<file path="config.mk">
export PLATFORM = asap7
export DESIGN_NAME = sram_ctr_ahb_master
export DESIGN_NICKNAME = d
export VERILOG_FILES = /design/src/rtl/sram_ctr_ahb_master.sv
export SDC_FILE = /design/constraint.sdc
export NUM_CORES = 1
export LEC_CHECK = 0
export ABC_AREA = 1
export ABC_CLOCK_PERIOD_IN_PS = 290
export BUFFER_PORTS_ARGS = -buffer_cell BUFx3_ASAP7_75t_R
export CORE_ASPECT_RATIO = 1.2
export CORE_MARGIN = 2
export CORE_UTILIZATION = 54
export CORNER = BC
export CTS_BUF_LIST = BUFx8_ASAP7_75t_R
export CTS_CLUSTER_SIZE = 28
export DETAILED_ROUTE_END_ITERATION = 12
export GPL_TIMING_DRIVEN = 1
export PLACE_DENSITY = 0.82
export SYNTH_ARGS = -nofsm -noshare
export SYNTH_HDL_FRONTEND = slang
export SYNTH_SLANG_ARGS = --single-unit
</file>
<file path="constraint.sdc">
# times in ps, capacitances in fF
create_clock -name hclk -period 290 [get_ports hclk]
set_input_delay 29 -clock hclk [delete_from_list [all_inputs] [get_ports hclk]]
set_output_delay 29 -clock hclk [all_outputs]
set_load 1 [all_outputs]
</file>
<file path="src/rtl/sram_ctr_ahb_master.sv">
// AHB-Lite burst master: turns a simple command (address, direction, 1..16 beats)
// into pipelined NONSEQ/SEQ transfers, with stall, error and 1 KB boundary handling.
module sram_ctr_ahb_master (
    input  logic        hclk,
    input  logic        hresetn,
    input  logic        cmd_valid,
    output logic        cmd_ready,
    input  logic        cmd_write,
    input  logic [31:0] cmd_addr,
    input  logic [3:0]  cmd_len,
    input  logic [31:0] wdata_in,
    output logic        wdata_pop,
    output logic [31:0] rdata_out,
    output logic        rdata_valid,
    output logic        done,
    output logic        done_err,
    output logic [31:0] haddr,
    output logic [1:0]  htrans,
    output logic        hwrite,
    output logic [2:0]  hsize,
    output logic [2:0]  hburst,
    output logic [31:0] hwdata,
    input  logic [31:0] hrdata,
    input  logic        hready,
    input  logic [1:0]  hresp
);

    typedef enum logic [1:0] {S_IDLE, S_ADDR, S_LAST, S_ERR} state_t;

    localparam logic [1:0] TRANS_IDLE   = 2'b00;
    localparam logic [1:0] TRANS_NONSEQ = 2'b10;
    localparam logic [1:0] TRANS_SEQ    = 2'b11;
    localparam logic [1:0] RESP_OKAY    = 2'b00;
    localparam logic [2:0] BURST_SINGLE = 3'b000;
    localparam logic [2:0] BURST_INCR   = 3'b001;
    localparam logic [2:0] SIZE_WORD    = 3'b010;

    state_t      state_q, state_d;
    logic [31:0] haddr_q, haddr_d;
    logic [1:0]  htrans_q, htrans_d;
    logic        hwrite_q, hwrite_d;
    logic [2:0]  hsize_q, hsize_d;
    logic [2:0]  hburst_q, hburst_d;
    logic [31:0] hwdata_q, hwdata_d;
    logic [31:0] rdata_q, rdata_d;
    logic        rdata_valid_q, rdata_valid_d;
    logic        done_q, done_d;
    logic        done_err_q, done_err_d;
    logic [3:0]  beats_q, beats_d;      // address phases still to issue after the current one
    logic        dphase_q, dphase_d;    // a data phase is outstanding on the bus

    logic [31:0] haddr_next;
    logic        data_ok;
    logic        data_err;

    assign haddr_next = haddr_q + 32'd4;
    assign data_ok    = dphase_q && hready && (hresp == RESP_OKAY);
    // Any non-OKAY response (ERROR, RETRY, SPLIT) starts the two-cycle error sequence.
    assign data_err   = dphase_q && !hready && (hresp != RESP_OKAY);

    // NOTE: every signal gets a default before the case, so no path can leave one unassigned and infer a latch.
    always_comb begin
        state_d       = state_q;
        haddr_d       = haddr_q;
        htrans_d      = htrans_q;
        hwrite_d      = hwrite_q;
        hsize_d       = hsize_q;
        hburst_d      = hburst_q;
        hwdata_d      = hwdata_q;
        rdata_d       = rdata_q;
        rdata_valid_d = 1'b0;
        done_d        = 1'b0;
        done_err_d    = 1'b0;
        beats_d       = beats_q;
        dphase_d      = dphase_q;
        cmd_ready     = 1'b0;
        wdata_pop     = 1'b0;

        if (data_ok && !hwrite_q) begin
            rdata_d       = hrdata;
            rdata_valid_d = 1'b1;
        end

        case (state_q)
            S_IDLE: begin
                cmd_ready = hresetn;
                if (cmd_valid) begin
                    haddr_d  = cmd_addr & 32'hFFFF_FFFC;
                    htrans_d = TRANS_NONSEQ;
                    hwrite_d = cmd_write;
                    hsize_d  = SIZE_WORD;
                    hburst_d = (cmd_len == 4'd0) ? BURST_SINGLE : BURST_INCR;
                    beats_d  = cmd_len;
                    dphase_d = 1'b0;
                    state_d  = S_ADDR;
                end
            end

            S_ADDR: begin
                if (data_err) begin
                    htrans_d = TRANS_IDLE;
                    dphase_d = 1'b0;
                    state_d  = S_ERR;
                end else if (hready) begin
                    wdata_pop = hwrite_q;
                    if (hwrite_q) begin
                        hwdata_d = wdata_in;
                    end
                    dphase_d = 1'b1;
                    if (beats_q == 4'd0) begin
                        htrans_d = TRANS_IDLE;
                        state_d  = S_LAST;
                    end else begin
                        haddr_d = haddr_next;
                        beats_d = beats_q - 4'd1;
                        // Crossing a 1 KB boundary restarts the burst as an undefined-length INCR.
                        if (haddr_next[9:0] == 10'd0) begin
                            htrans_d = TRANS_NONSEQ;
                            hburst_d = BURST_INCR;
                        end else begin
                            htrans_d = TRANS_SEQ;
                        end
                    end
                end
            end

            S_LAST: begin
                if (data_err) begin
                    dphase_d = 1'b0;
                    state_d  = S_ERR;
                end else if (data_ok) begin
                    dphase_d = 1'b0;
                    done_d   = 1'b1;
                    state_d  = S_IDLE;
                end
            end

            S_ERR: begin
                if (hready) begin
                    done_d     = 1'b1;
                    done_err_d = 1'b1;
                    state_d    = S_IDLE;
                end
            end

            default: state_d = S_IDLE;
        endcase
    end

    // NOTE: sequential state uses non-blocking assignments so all flops update together at the edge.
    always_ff @(posedge hclk or negedge hresetn) begin
        if (!hresetn) begin
            state_q       <= S_IDLE;
            haddr_q       <= 32'd0;
            htrans_q      <= TRANS_IDLE;
            hwrite_q      <= 1'b0;
            hsize_q       <= SIZE_WORD;
            hburst_q      <= BURST_SINGLE;
            hwdata_q      <= 32'd0;
            rdata_q       <= 32'd0;
            rdata_valid_q <= 1'b0;
            done_q        <= 1'b0;
            done_err_q    <= 1'b0;
            beats_q       <= 4'd0;
            dphase_q      <= 1'b0;
        end else begin
            state_q       <= state_d;
            haddr_q       <= haddr_d;
            htrans_q      <= htrans_d;
            hwrite_q      <= hwrite_d;
            hsize_q       <= hsize_d;
            hburst_q      <= hburst_d;
            hwdata_q      <= hwdata_d;
            rdata_q       <= rdata_d;
            rdata_valid_q <= rdata_valid_d;
            done_q        <= done_d;
            done_err_q    <= done_err_d;
            beats_q       <= beats_d;
            dphase_q      <= dphase_d;
        end
    end

    assign haddr       = haddr_q;
    assign htrans      = htrans_q;
    assign hwrite      = hwrite_q;
    assign hsize       = hsize_q;
    assign hburst      = hburst_q;
    assign hwdata      = hwdata_q;
    assign rdata_out   = rdata_q;
    assign rdata_valid = rdata_valid_q;
    assign done        = done_q;
    assign done_err    = done_err_q;

endmodule
</file>
==> results of run 1 <==
-- cell families after synthesis --
family / after synthesis / share of synthesized area
other cells: 2 / 0.000957
buf+inv: 163 / 0.0955
compound gates: 189 / 0.208
simple gates: 236 / 0.241
flops: 108 / 0.448
xor+xnor: 4 / 0.00702
-- Yosys cell counts, drive strengths merged --
master,instances,area [um^2]
TIELO,1,0.0437
DFFASRHQN,108,40.9
OR2,8,0.700
AND2,11,0.962
NAND3,9,1.44
AOI21,22,2.57
AND4,1,0.102
XOR2,4,0.642
OR3,1,0.0875
AO21,100,8.79
OA21,17,1.74
BUF,38,3.18
OAI22,3,0.437
OR4,2,0.204
INV,125,5.55
AOI22,1,0.146
NOR2,98,8.86
AND3,38,3.32
NOR3,1,0.160
TIEHI,1,0.0437
NAND2,67,6.15
AO32,1,0.117
OAI21,45,5.25
-- flip-flops by register name, indices dropped and copies added (netlist names) --
| signal | count |
|---|---|
| state_q | 2 |
| haddr | 30 |
| htrans | 2 |
| rdata_out | 32 |
| hwrite | 1 |
| hwdata | 32 |
| dphase_q | 1 |
| done_err | 1 |
| hburst | 1 |
| done | 1 |
| beats_q | 4 |
| rdata_valid | 1 |
-- placed cells by master, fill, tap and decap left out, drive strengths merged, types with 3 or more instances in the layout --
cell,netlist,final
NAND2,67,67
OR2,8,8
OA21,17,17
DFFASRHQN,108,108
OAI21,45,45
AND2,11,11
TIEHI,1,109
NAND3,9,9
INV,125,131
AO21,100,100
TIELO,1,6
XOR2,4,4
AND3,38,38
OAI22,3,3
BUF,38,279
AOI21,22,22
NOR2,98,98
-- final cells by class --
| class | instances | area, um^2 |
|---|---|---|
| repair buffers | 270 | 23.0 |
| fillers | 919 | 44.4 |
| flip-flops and latches | 108 | 40.9 |
| tie cells | 115 | 5.03 |
| well taps | 104 | 3.03 |
| inverters | 125 | 5.55 |
| clock buffers | 9 | 1.57 |
| clock inverters | 7 | 0.816 |
| multi-input cells | 429 | 41.7 |
-- worst min path at each step --
stage / depth (start not counted) / slack [ps] / endpoint
5_1_grt: 3 / 4 / hwdata[7]$_DFFE_PN0P_
6_report: 3 / 6 / hwdata[4]$_DFFE_PN0P_
2_1_floorplan: 0 / 12 / beats_q[0]$_DFFE_PN0P_
3_3_place_gp: 1 / 33 / rdata_out[16]$_DFFE_PN0P_
3_5_place_dp: 1 / 33 / rdata_out[16]$_DFFE_PN0P_
4_1_cts: 2 / 0.4 / done_err$_DFF_PN0_
-- power breakdown --
part / internal, mW / total, mW / switching, mW
logic: 0.959 / 1.97 / 1.01
registers: 0.953 / 1.19 / 0.236
clock network: 0.156 / 0.361 / 0.205
total: 2.07 / 3.52 / 1.45
-- per-stage QoR --
step,power (mW),hold WS [ps],instances,util
after detailed placement,3.16,33.4,1100,0.696
after CTS,3.53,0.358,1166,0.732
after floorplan,2.58,12.1,815,-
after global routing,3.65,4.43,1167,0.733
final,3.52,6.09,1167,0.733
after global placement,3.14,33.4,1100,0.696
-- worst max-delay path: stages (launching register included) --
cell	delay [ps]
DFFASRHQNx1	59
INVx4	18
NAND2x2	15
NOR2x2	24
NOR2x1	16
AOI21x1	17
BUFx6f	25
OA21x2	27
AO21x1	13
-- layer usage --
metal,vias up,wire (um)
M7,-,0
M6,0,0
M5,0,131
M4,121,282
M3,524,1090
M2,3847,780
M1,2791,-
==> run_results.csv, run 1 <==
group,metric,value,unit
outcome,status,"completed",
global_route,grtUsagem3,0.187,
logic_synthesis,synth.avg_cell_area,0.130,um^2
clocking,clk_path_buf_depth,2,
clocking,numCtsBuffers,9,
clocking,hold_buffers,50,
sta,slew_headroom,0.600,
place,place_ws,43.6,ps
place,place_area,116,um^2
global_route,grt_pass1_wl,3540,um
logic_synthesis,synth_seq_area_share,0.448,
place,gp_congestion,0.573,
detailed_routing,via_per_inst,6.24,
logic_synthesis,synth_cells,702,
detailed_routing,drtIter0Drc,183,
global_route,grt_use_m4,0.0381,
cells_and_area,final_nets,1165,
worst_setup_path,startpoint,"state_q[0]$_DFFE_PN0P_",
worst_setup_path,cp_max_fo,46,
logic_synthesis,ys_ff_latch,108,
worst_setup_path,r2r_end,"haddr[10]$_DFFE_PN0P_",
global_route,track_usage,0.0948,
sta,setup-violations-final,0,
sta,setup_tns,0,ps
floorplan,die_area,290,um^2
clocking,htree_levels,3,
worst_setup_path,crit_required,320,ps
floorplan,core,166,um^2
worst_hold_path,min_path_type,"in2reg",
sta,tightest_slew,128,ps
floorplan,ios,217,
place,io_buffers,207,
clocking,cts_resized,0,
floorplan,start_util,0.551,
worst_hold_path,min-delay-start,"wdata_in[4]",
clocking,cts_tree,"built",
detailed_routing,firstDrtPassIters,4,
sta,max_freq,3.79,GHz
global_route,gr-total-overflow,0,
power_and_ir_drop,ir_worst_vdd,0.00908,V
clocking,clkTransAtPathRegs,16,ps
global_route,grt_max_degree,66,
cells_and_area,antenna_cells,0,
clocking,clk_latency,44,ps
worst_setup_path,endpoint_kind,"register",
clocking,clock-sinks,108,
worst_setup_path,cp-endpoint,"haddr[10]$_DFFE_PN0P_",
detailed_routing,ant_nets,0,
floorplan,fp.dieW,15.9,um
cells_and_area,fin_area,122,um^2
worst_setup_path,r2r_cells,8,
sta,maxSlewViolCount,0,
clocking,clock-root-buffer,"BUFx8",
clocking,postCtsSetupRepairBufs,0,
logic_synthesis,ys_types,31,
power_and_ir_drop,p_leak,59.1,nW
power_and_ir_drop,p_per_area,28900,mW/mm^2
floorplan,die_y,18.3,um
worst_setup_path,arrival,294,ps
detailed_routing,vias,7283,
worst_setup_path,timing.rr.start,"state_q[0]$_DFFE_PN0P_",
global_route,grt_pass1_vias,6738,
place,place_hpwl,1790,um
sta,period_minus_slack,264,ps
worst_setup_path,path_class,"reg2reg",
detailed_routing,wl,2280,um
global_route,gr-usage-m2,0.204,
detailed_routing,wl_per_cell,1.96,um
sta,grt_setup_unrepaired,"false",
sta,hold_violations,0,
detailed_routing,drc,0,
flow_run,maxCapViolCount,0,
logic_synthesis,synth_area,91.4,um^2
sta,skew,3.67,ps
worst_setup_path,crit_path_start_kind,"register",
sta,worst_slack,26.0,ps
floorplan,fp-row-count,52,
cells_and_area,drive_above_1_share,0.324,
worst_setup_path,r2r_setup_slack,26,ps
sta,post-route-period-util,0.910,
cells_and_area,syn_to_final_growth,33.1,%
logic_synthesis,yosysWarnings,1,
global_route,grt_most_used_layer,"M2",
No activity file was read; power rests on OpenSTA's default activity.
==> run 2, diff against run 1 <==
Settings changed: ABC_AREA 1 to not set, CORE_UTILIZATION 54 to 40, PLACE_DENSITY 0.82 to 0.65.
==> run 2 against run 1 <==
- first-iteration DRC count fell by 1.1%
- die area rose by 17%
- clock power rose by 8.3%
- routed wire length fell by 2.0%
- synthesized cell count fell by 13%
- global-route usage fell by 1.7 points
- utilization fell by 17 points
- worst setup slack got worse by 6.6 ps
- sequential power barely moved
- clock skew fell by 0.42 ps
- hold slack got worse by 1.9 ps
- largest power group unchanged
==> run_results.csv, run 2 <==
group,metric,value,unit
outcome,status,"completed",
detailed_routing,via_per_inst,6.33,
power_and_ir_drop,p_per_area,29000,mW/mm^2
detailed_routing,vias,6811,
detailed_routing,wl_per_cell,2.08,um
sta,hold_violations,0,
global_route,gr-total-overflow,0,
worst_hold_path,min_path_type,"in2async",
flow_run,maxCapViolCount,0,
logic_synthesis,synth_comb_area_leader,"compound AO/OA/AOI/OAI gates",
sta,slew_headroom,0.633,
clocking,clock-root-buffer,"BUFx8",
clocking,postCtsSetupRepairBufs,0,
logic_synthesis,synth_top_cell_by_area,"DFFASRHQNx1",
detailed_routing,firstDrtPassIters,4,
place,place_area,108,um^2
logic_synthesis,synth_compound_area_frac,0.238,
detailed_routing,drtIter0Drc,181,
logic_synthesis,synth_simple_gate_area_frac,0.169,
logic_synthesis,yosys-top-cells-area,"DFFASRHQNx1 49%, AO21x1 11%, INVx1 6.2%, NOR2x1 4.0%, AND2x2 3.7%",
sta,worst_slack,19.4,ps
place,place_hpwl,1720,um
worst_setup_path,path_class,"reg2out",
clocking,clk_path_buf_depth,2,
logic_synthesis,synth-async-reset-ratio,1.00,
cells_and_area,syn_to_final_growth,36.6,%
global_route,grt_max_degree,65,
floorplan,fp-row-count,57,
clocking,clk_latency,43,ps
detailed_routing,drc,0,
floorplan,fp.dieW,17.1,um
place,gp_congestion,0.560,
logic_synthesis,synth_seq_area_share,0.494,
global_route,grt_pass1_wl,3400,um
sta,setup-violations-final,0,
cells_and_area,final_common_cell,"BUFx3",
worst_setup_path,endpoint_kind,"output port",
power_and_ir_drop,ir_worst_vdd,0.00614,V
logic_synthesis,synth_cells,614,
sta,period_minus_slack,271,ps
floorplan,core,201,um^2
global_route,grt_pass1_vias,6022,
floorplan,die_area,339,um^2
cells_and_area,antenna_cells,0,
detailed_routing,wl,2240,um
sta,grt_setup_unrepaired,"false",
logic_synthesis,ys_types,31,
sta,skew,3.25,ps
sta,setup_tns,0,ps
floorplan,die_y,19.8,um
sta,max_freq,3.70,GHz
cells_and_area,drive_above_1_share,0.370,
place,place_ws,54.4,ps
sta,holdWs,4.23,ps
logic_synthesis,synthAdderAreaFrac,0,
logic_synthesis,synthTopCellsByCount,"117 x INVx1, 108 x DFFASRHQNx1, 103 x AO21x1",
logic_synthesis,synth_area,82.9,um^2
logic_synthesis,yosys.area_share.xor_xnor,0,
global_route,track_usage,0.0777,
cells_and_area,final_nets,1064,
worst_setup_path,crit_path_start_kind,"register",
clocking,cts_resized,0,
cells_and_area,fin_area,113,um^2
logic_synthesis,yosys_most_used_dff,"DFFASRHQNx1",
logic_synthesis,synth.avg_cell_area,0.135,um^2
worst_setup_path,crit_required,261,ps
place,io_buffers,207,
clocking,numCtsBuffers,9,
worst_setup_path,cp_max_fo,24,
sta,maxSlewViolCount,0,
floorplan,start_util,0.412,
clocking,clkTransAtPathRegs,17,ps
logic_synthesis,post-synth-top-count-cell,"INVx1",
clocking,htree_levels,3,
logic_synthesis,ys_ff_latch,108,
cells_and_area,fillers,1146,
floorplan,ios,217,
cells_and_area,final_cell_mix,"216 x BUFx3, 117 x INVx1, 109 x TIEHIx1",
clocking,cts_tree,"built",
detailed_routing,ant_nets,0,
sta,post-route-period-util,0.933,
sta,tightest_slew,118,ps
power_and_ir_drop,p_leak,54.6,nW
clocking,clock-sinks,108,
worst_setup_path,arrival,242,ps
logic_synthesis,yosysWarnings,1,
logic_synthesis,synth.top_cell.area_share,0.494,
## run 2: cell types whose count changed in the layout (fill, tap and decap cells not counted), sizes merged, moves of 9 or more
| cell | previous run | this run |
|---|---|---|
| AND2 | 11 | 35 |
| AND3 | 38 | 11 |
| AO22 | 0 | 10 |
| AOI21 | 22 | 11 |
| BUF | 279 | 270 |
| INV | 131 | 121 |
| NAND2 | 67 | 10 |
| NAND3 | 9 | 0 |
| NOR2 | 98 | 38 |
| OA21 | 17 | 26 |
| OAI21 | 45 | 14 |
| OR3 | 1 | 25 |
| OR4 | 2 | 19 |
## run 2: area by class of cell
cell class | instances | area, um^2 | share of cell area
Clock buffer | 10 | 1.75 | 0.0154
Inverter | 117 | 5.12 | 0.0452
Multi-Input combinational cell | 346 | 33.8 | 0.298
Tap cell | 114 | 3.32 | 0.0293
Clock inverter | 6 | 1.06 | 0.00939
Tie cell | 115 | 5.03 | 0.0444
Timing Repair Buffer | 260 | 22.3 | 0.197
Sequential cell | 108 | 40.9 | 0.361
## run 2: per-stage QoR
| step | instances | power, mW | util |
|---|---|---|---|
| floorplan | 727 | 2.33 | - |
| global placement | 1019 | 2.91 | 0.535 |
| detailed placement | 1019 | 2.91 | 0.535 |
| CTS | 1076 | 3.31 | 0.564 |
| global route | 1076 | 3.42 | 0.564 |
| finish | 1076 | 3.29 | 0.564 |
## run 2: metal layers
| metal | up-vias | wire [um] | global-route usage |
|---|---|---|---|
| M7 | - | 0 | 0 |
| M6 | 0 | 0 | 0 |
| M5 | 0 | 126 | 0.0293 |
| M4 | 108 | 280 | 0.0376 |
| M3 | 488 | 987 | 0.143 |
| M2 | 3631 | 841 | 0.173 |
| M1 | 2584 | - | - |
## run 2: worst max-delay path, cell delays in order (launching register included)
cell	delay (ps)
DFFASRHQNx1	73
NAND2x1	25
OR3x1	18
INVx1	22
BUFx3	34
BUFx3	20
## run 2: cell families (layout without fill, tap and decap cells)
kind of cell | count (synthesis) | count (layout)
AO/OA/AOI/OAI | 191 | 191
buffers and inverters | 158 | 393
AND/OR/NAND/NOR | 155 | 155
flip-flops | 108 | 108
other | 2 | 115
## run 2: final timing paths
check,start,end,slack (ps),cells past startpoint
min in group hclk,cmd_addr[19],haddr[19]$_DFFE_PN0P_,8,3
hold reg to reg,hburst[0]$_DFFE_PN0P_,hburst[0]$_DFFE_PN0P_,39,1
setup reg to reg,state_q[1]$_DFFE_PN0P_,haddr[11]$_DFFE_PN0P_,51,5
hold / removal,hresetn,hwdata[29]$_DFFE_PN0P_,4,2
setup / recovery,state_q[1]$_DFFE_PN0P_,wdata_pop,19,5
max in group asynchronous,hresetn,beats_q[1]$_DFFE_PN0P_,182,3
## run 2: where the power goes
group	total [mW]	internal (mW)	switching, mW
Clock	0.391	0.175	0.216
Combinational	1.72	0.918	0.800
Sequential	1.18	0.957	0.226
## run 2: repair_timing
action | 4_1_cts | 5_1_grt
endpoints found under the hold margin | 73 | 0
setup endpoints to repair | 0 | 0
hold buffers | 41 | 0
==> run 3, diff against run 2 <==
Settings changed: ABC_CLOCK_PERIOD_IN_PS 290 to 257, CAP_MARGIN set to 5.
Clock period 290 ps to 257 ps, I/O delays scaled along.
==> run 3 against run 2 <==
- utilization is 0.47 points higher
- clock power rose by 9.2%
- critical path depth up 1
- non-clock buffer count grew 11
- die area is the same
- via count is 0.26% lower
- critical endpoint unchanged
- global-route usage rose by 0.10 points
- cell count rose by 1.0%
- final area increased by 0.84%
- largest power group unchanged
- sequential power grew 11%
- first-iteration DRC count decreased by 16%
==> run_results.csv, run 3 (synthesis results as in run 2) <==
group,metric,value,unit
power_and_ir_drop,p_clk_frac,0.114,
power_and_ir_drop,switching_share,0.374,
detailed_routing,wl_m4,276,um
worst_hold_path,min_path_type,"in2reg",
power_and_ir_drop,p_sw,1.40,mW
detailed_routing,wl_per_cell,2.07,um
power_and_ir_drop,p_leak,55.4,nW
worst_setup_path,endpoint_kind,"output port",
clocking,numCtsBuffers,9,
detailed_routing,vias,6793,
worst_setup_path,crit_required,231,ps
detailed_routing,drtIter0Drc,152,
worst_hold_path,min-delay-start,"wdata_in[23]",
clocking,htree_levels,3,
flow_run,maxCapViolCount,0,
cells_and_area,final_util,0.568,
power_and_ir_drop,power_frac_seq,0.350,
detailed_routing,via_per_inst,6.25,
floorplan,ios,217,
cells_and_area,final_cell_mix,"225 x BUFx3, 116 x INVx1, 109 x TIEHIx1",
sta,period_minus_slack,236,ps
sta,skew,3.06,ps
worst_setup_path,path_class,"reg2out",
sta,slew_headroom,0.657,
cells_and_area,final_nets,1075,
sta,grt_setup_unrepaired,"false",
outcome,status,"completed",
detailed_routing,drc,0,
floorplan,die_area,339,um^2
clocking,clock-root-buffer,"BUFx8",
global_route,grt_pass1_wl,3430,um
floorplan,start_util,0.412,
worst_setup_path,timing.rr.start,"haddr[3]$_DFFE_PN0P_",
global_route,grt_max_degree,65,
worst_setup_path,r2r_end,"haddr[31]$_DFFE_PN0P_",
cells_and_area,drive_above_1_share,0.378,
sta,maxSlewViolCount,0,
floorplan,fp-row-count,57,
cells_and_area,final_common_cell,"BUFx3",
global_route,gr-total-overflow,0,
power_and_ir_drop,p_int,2.35,mW
cells_and_area,antenna_cells,0,
worst_setup_path,cp_max_fo,24,
floorplan,core,201,um^2
sta,max_freq,4.23,GHz
clocking,clk_path_buf_depth,2,
floorplan,fp.dieW,17.1,um
clocking,clk_latency,43,ps
place,place_area,108,um^2
detailed_routing,wl,2250,um
clocking,postCtsSetupRepairBufs,0,
worst_hold_path,hold_path_end,"hwdata[23]$_DFFE_PN0P_",
power_and_ir_drop,combPwrFrac,0.536,
place,gp_congestion,0.563,
global_route,grt_pass1_vias,6082,
worst_setup_path,crit_path_start_kind,"register",
sta,hold_violations,0,
clocking,cts_tree,"built",
floorplan,die_y,19.8,um
detailed_routing,ant_nets,0,
clocking,clkTransAtPathRegs,16,ps
sta,setup_tns,0,ps
power_and_ir_drop,ir_worst_vdd,0.00719,V
clocking,clock-sinks,108,
detailed_routing,m2_length,822,um
worst_setup_path,r2r_setup_slack,28,ps
sta,setup-violations-final,0,
detailed_routing,firstDrtPassIters,3,
cells_and_area,fin_area,114,um^2
global_route,track_usage,0.0787,
worst_setup_path,arrival,211,ps
detailed_routing,m3_length,1020,um
cells_and_area,fillers,1104,
sta,post-route-period-util,0.920,
worst_hold_path,hold_depth,3,
power_and_ir_drop,p_per_area,32800,mW/mm^2
place,io_buffers,207,
worst_setup_path,r2r_cells,5,
cells_and_area,syn_to_final_growth,37.8,%
sta,tightest_slew,110,ps
place,place_hpwl,1730,um
## run 3: worst max-delay path by stage
stage	from	cells after the start	endpoint	slack [ps]
6_report	state_q[0]$_DFFE_PN0P_	6	wdata_pop	21
5_1_grt	state_q[0]$_DFFE_PN0P_	6	wdata_pop	6
4_1_cts	state_q[0]$_DFFE_PN0P_	6	wdata_pop	5
3_5_place_dp	haddr[4]$_DFFE_PN0P_	5	haddr[31]$_DFFE_PN0P_	32
3_3_place_gp	haddr[3]$_DFFE_PN0P_	5	haddr[31]$_DFFE_PN0P_	34
2_1_floorplan	haddr[15]$_DFFE_PN0P_	5	haddr[31]$_DFFE_PN0P_	37
## run 3: metal layers
layer | share of wire | up-vias | track usage
M7 | 0 | - | 0
M4 | 0.12 | 106 | 0.0367
M3 | 0.45 | 461 | 0.150
M6 | 0 | 0 | 0
M1 | - | 2606 | -
M2 | 0.37 | 3620 | 0.169
M5 | 0.057 | 0 | 0.0309
## run 3: metrics by stage
| step | std cells | power (mW) | hold WS (ps) | setup slack, ps |
|---|---|---|---|---|
| detailed placement | 1029 | 3.33 | 29.0 | 32.4 |
| CTS | 1087 | 3.78 | 2.58 | 5.20 |
| global placement | 1029 | 3.32 | 29.0 | 33.6 |
| floorplan | 727 | 2.63 | 8.80 | 37.0 |
| finish | 1087 | 3.75 | 4.78 | 20.7 |
| global route | 1087 | 3.90 | 1.41 | 5.63 |
## run 3: power by group through the flow
stage	clock [mW]	combinational [mW]	sequential (mW)
5_1_grt	0.454	2.11	1.33
4_1_cts	0.438	2.03	1.31
3_5_place_dp	0	2.01	1.33
6_report	0.427	2.01	1.31
3_3_place_gp	0	2.00	1.33
2_1_floorplan	0	1.32	1.31
## run 3: critical path: stages (launching register included)
cell,delay (ps)
DFFASRHQNx1,45
INVx1,23
NAND2x1,12
OR3x1,26
INVx2,16
BUFx6f,24
BUFx3,16
## run 3: final cells by class
cell class	instances	area (um^2)	area share
clock buffers	10	1.75	0.0153
clock inverters	6	0.991	0.00867
inverters	117	5.13	0.0449
multi-input cells	346	33.8	0.296
flip-flops and latches	108	40.9	0.358
well taps	114	3.32	0.0291
tie cells	115	5.03	0.0440
repair buffers	271	23.3	0.204
## run 3: repair_timing
item | 4_1_cts | 5_1_grt
hold endpoints to repair | 55 | 0
hold buffers | 42 | 0
endpoints found under the setup margin | 0 | 1
resized for setup | 0 | 1
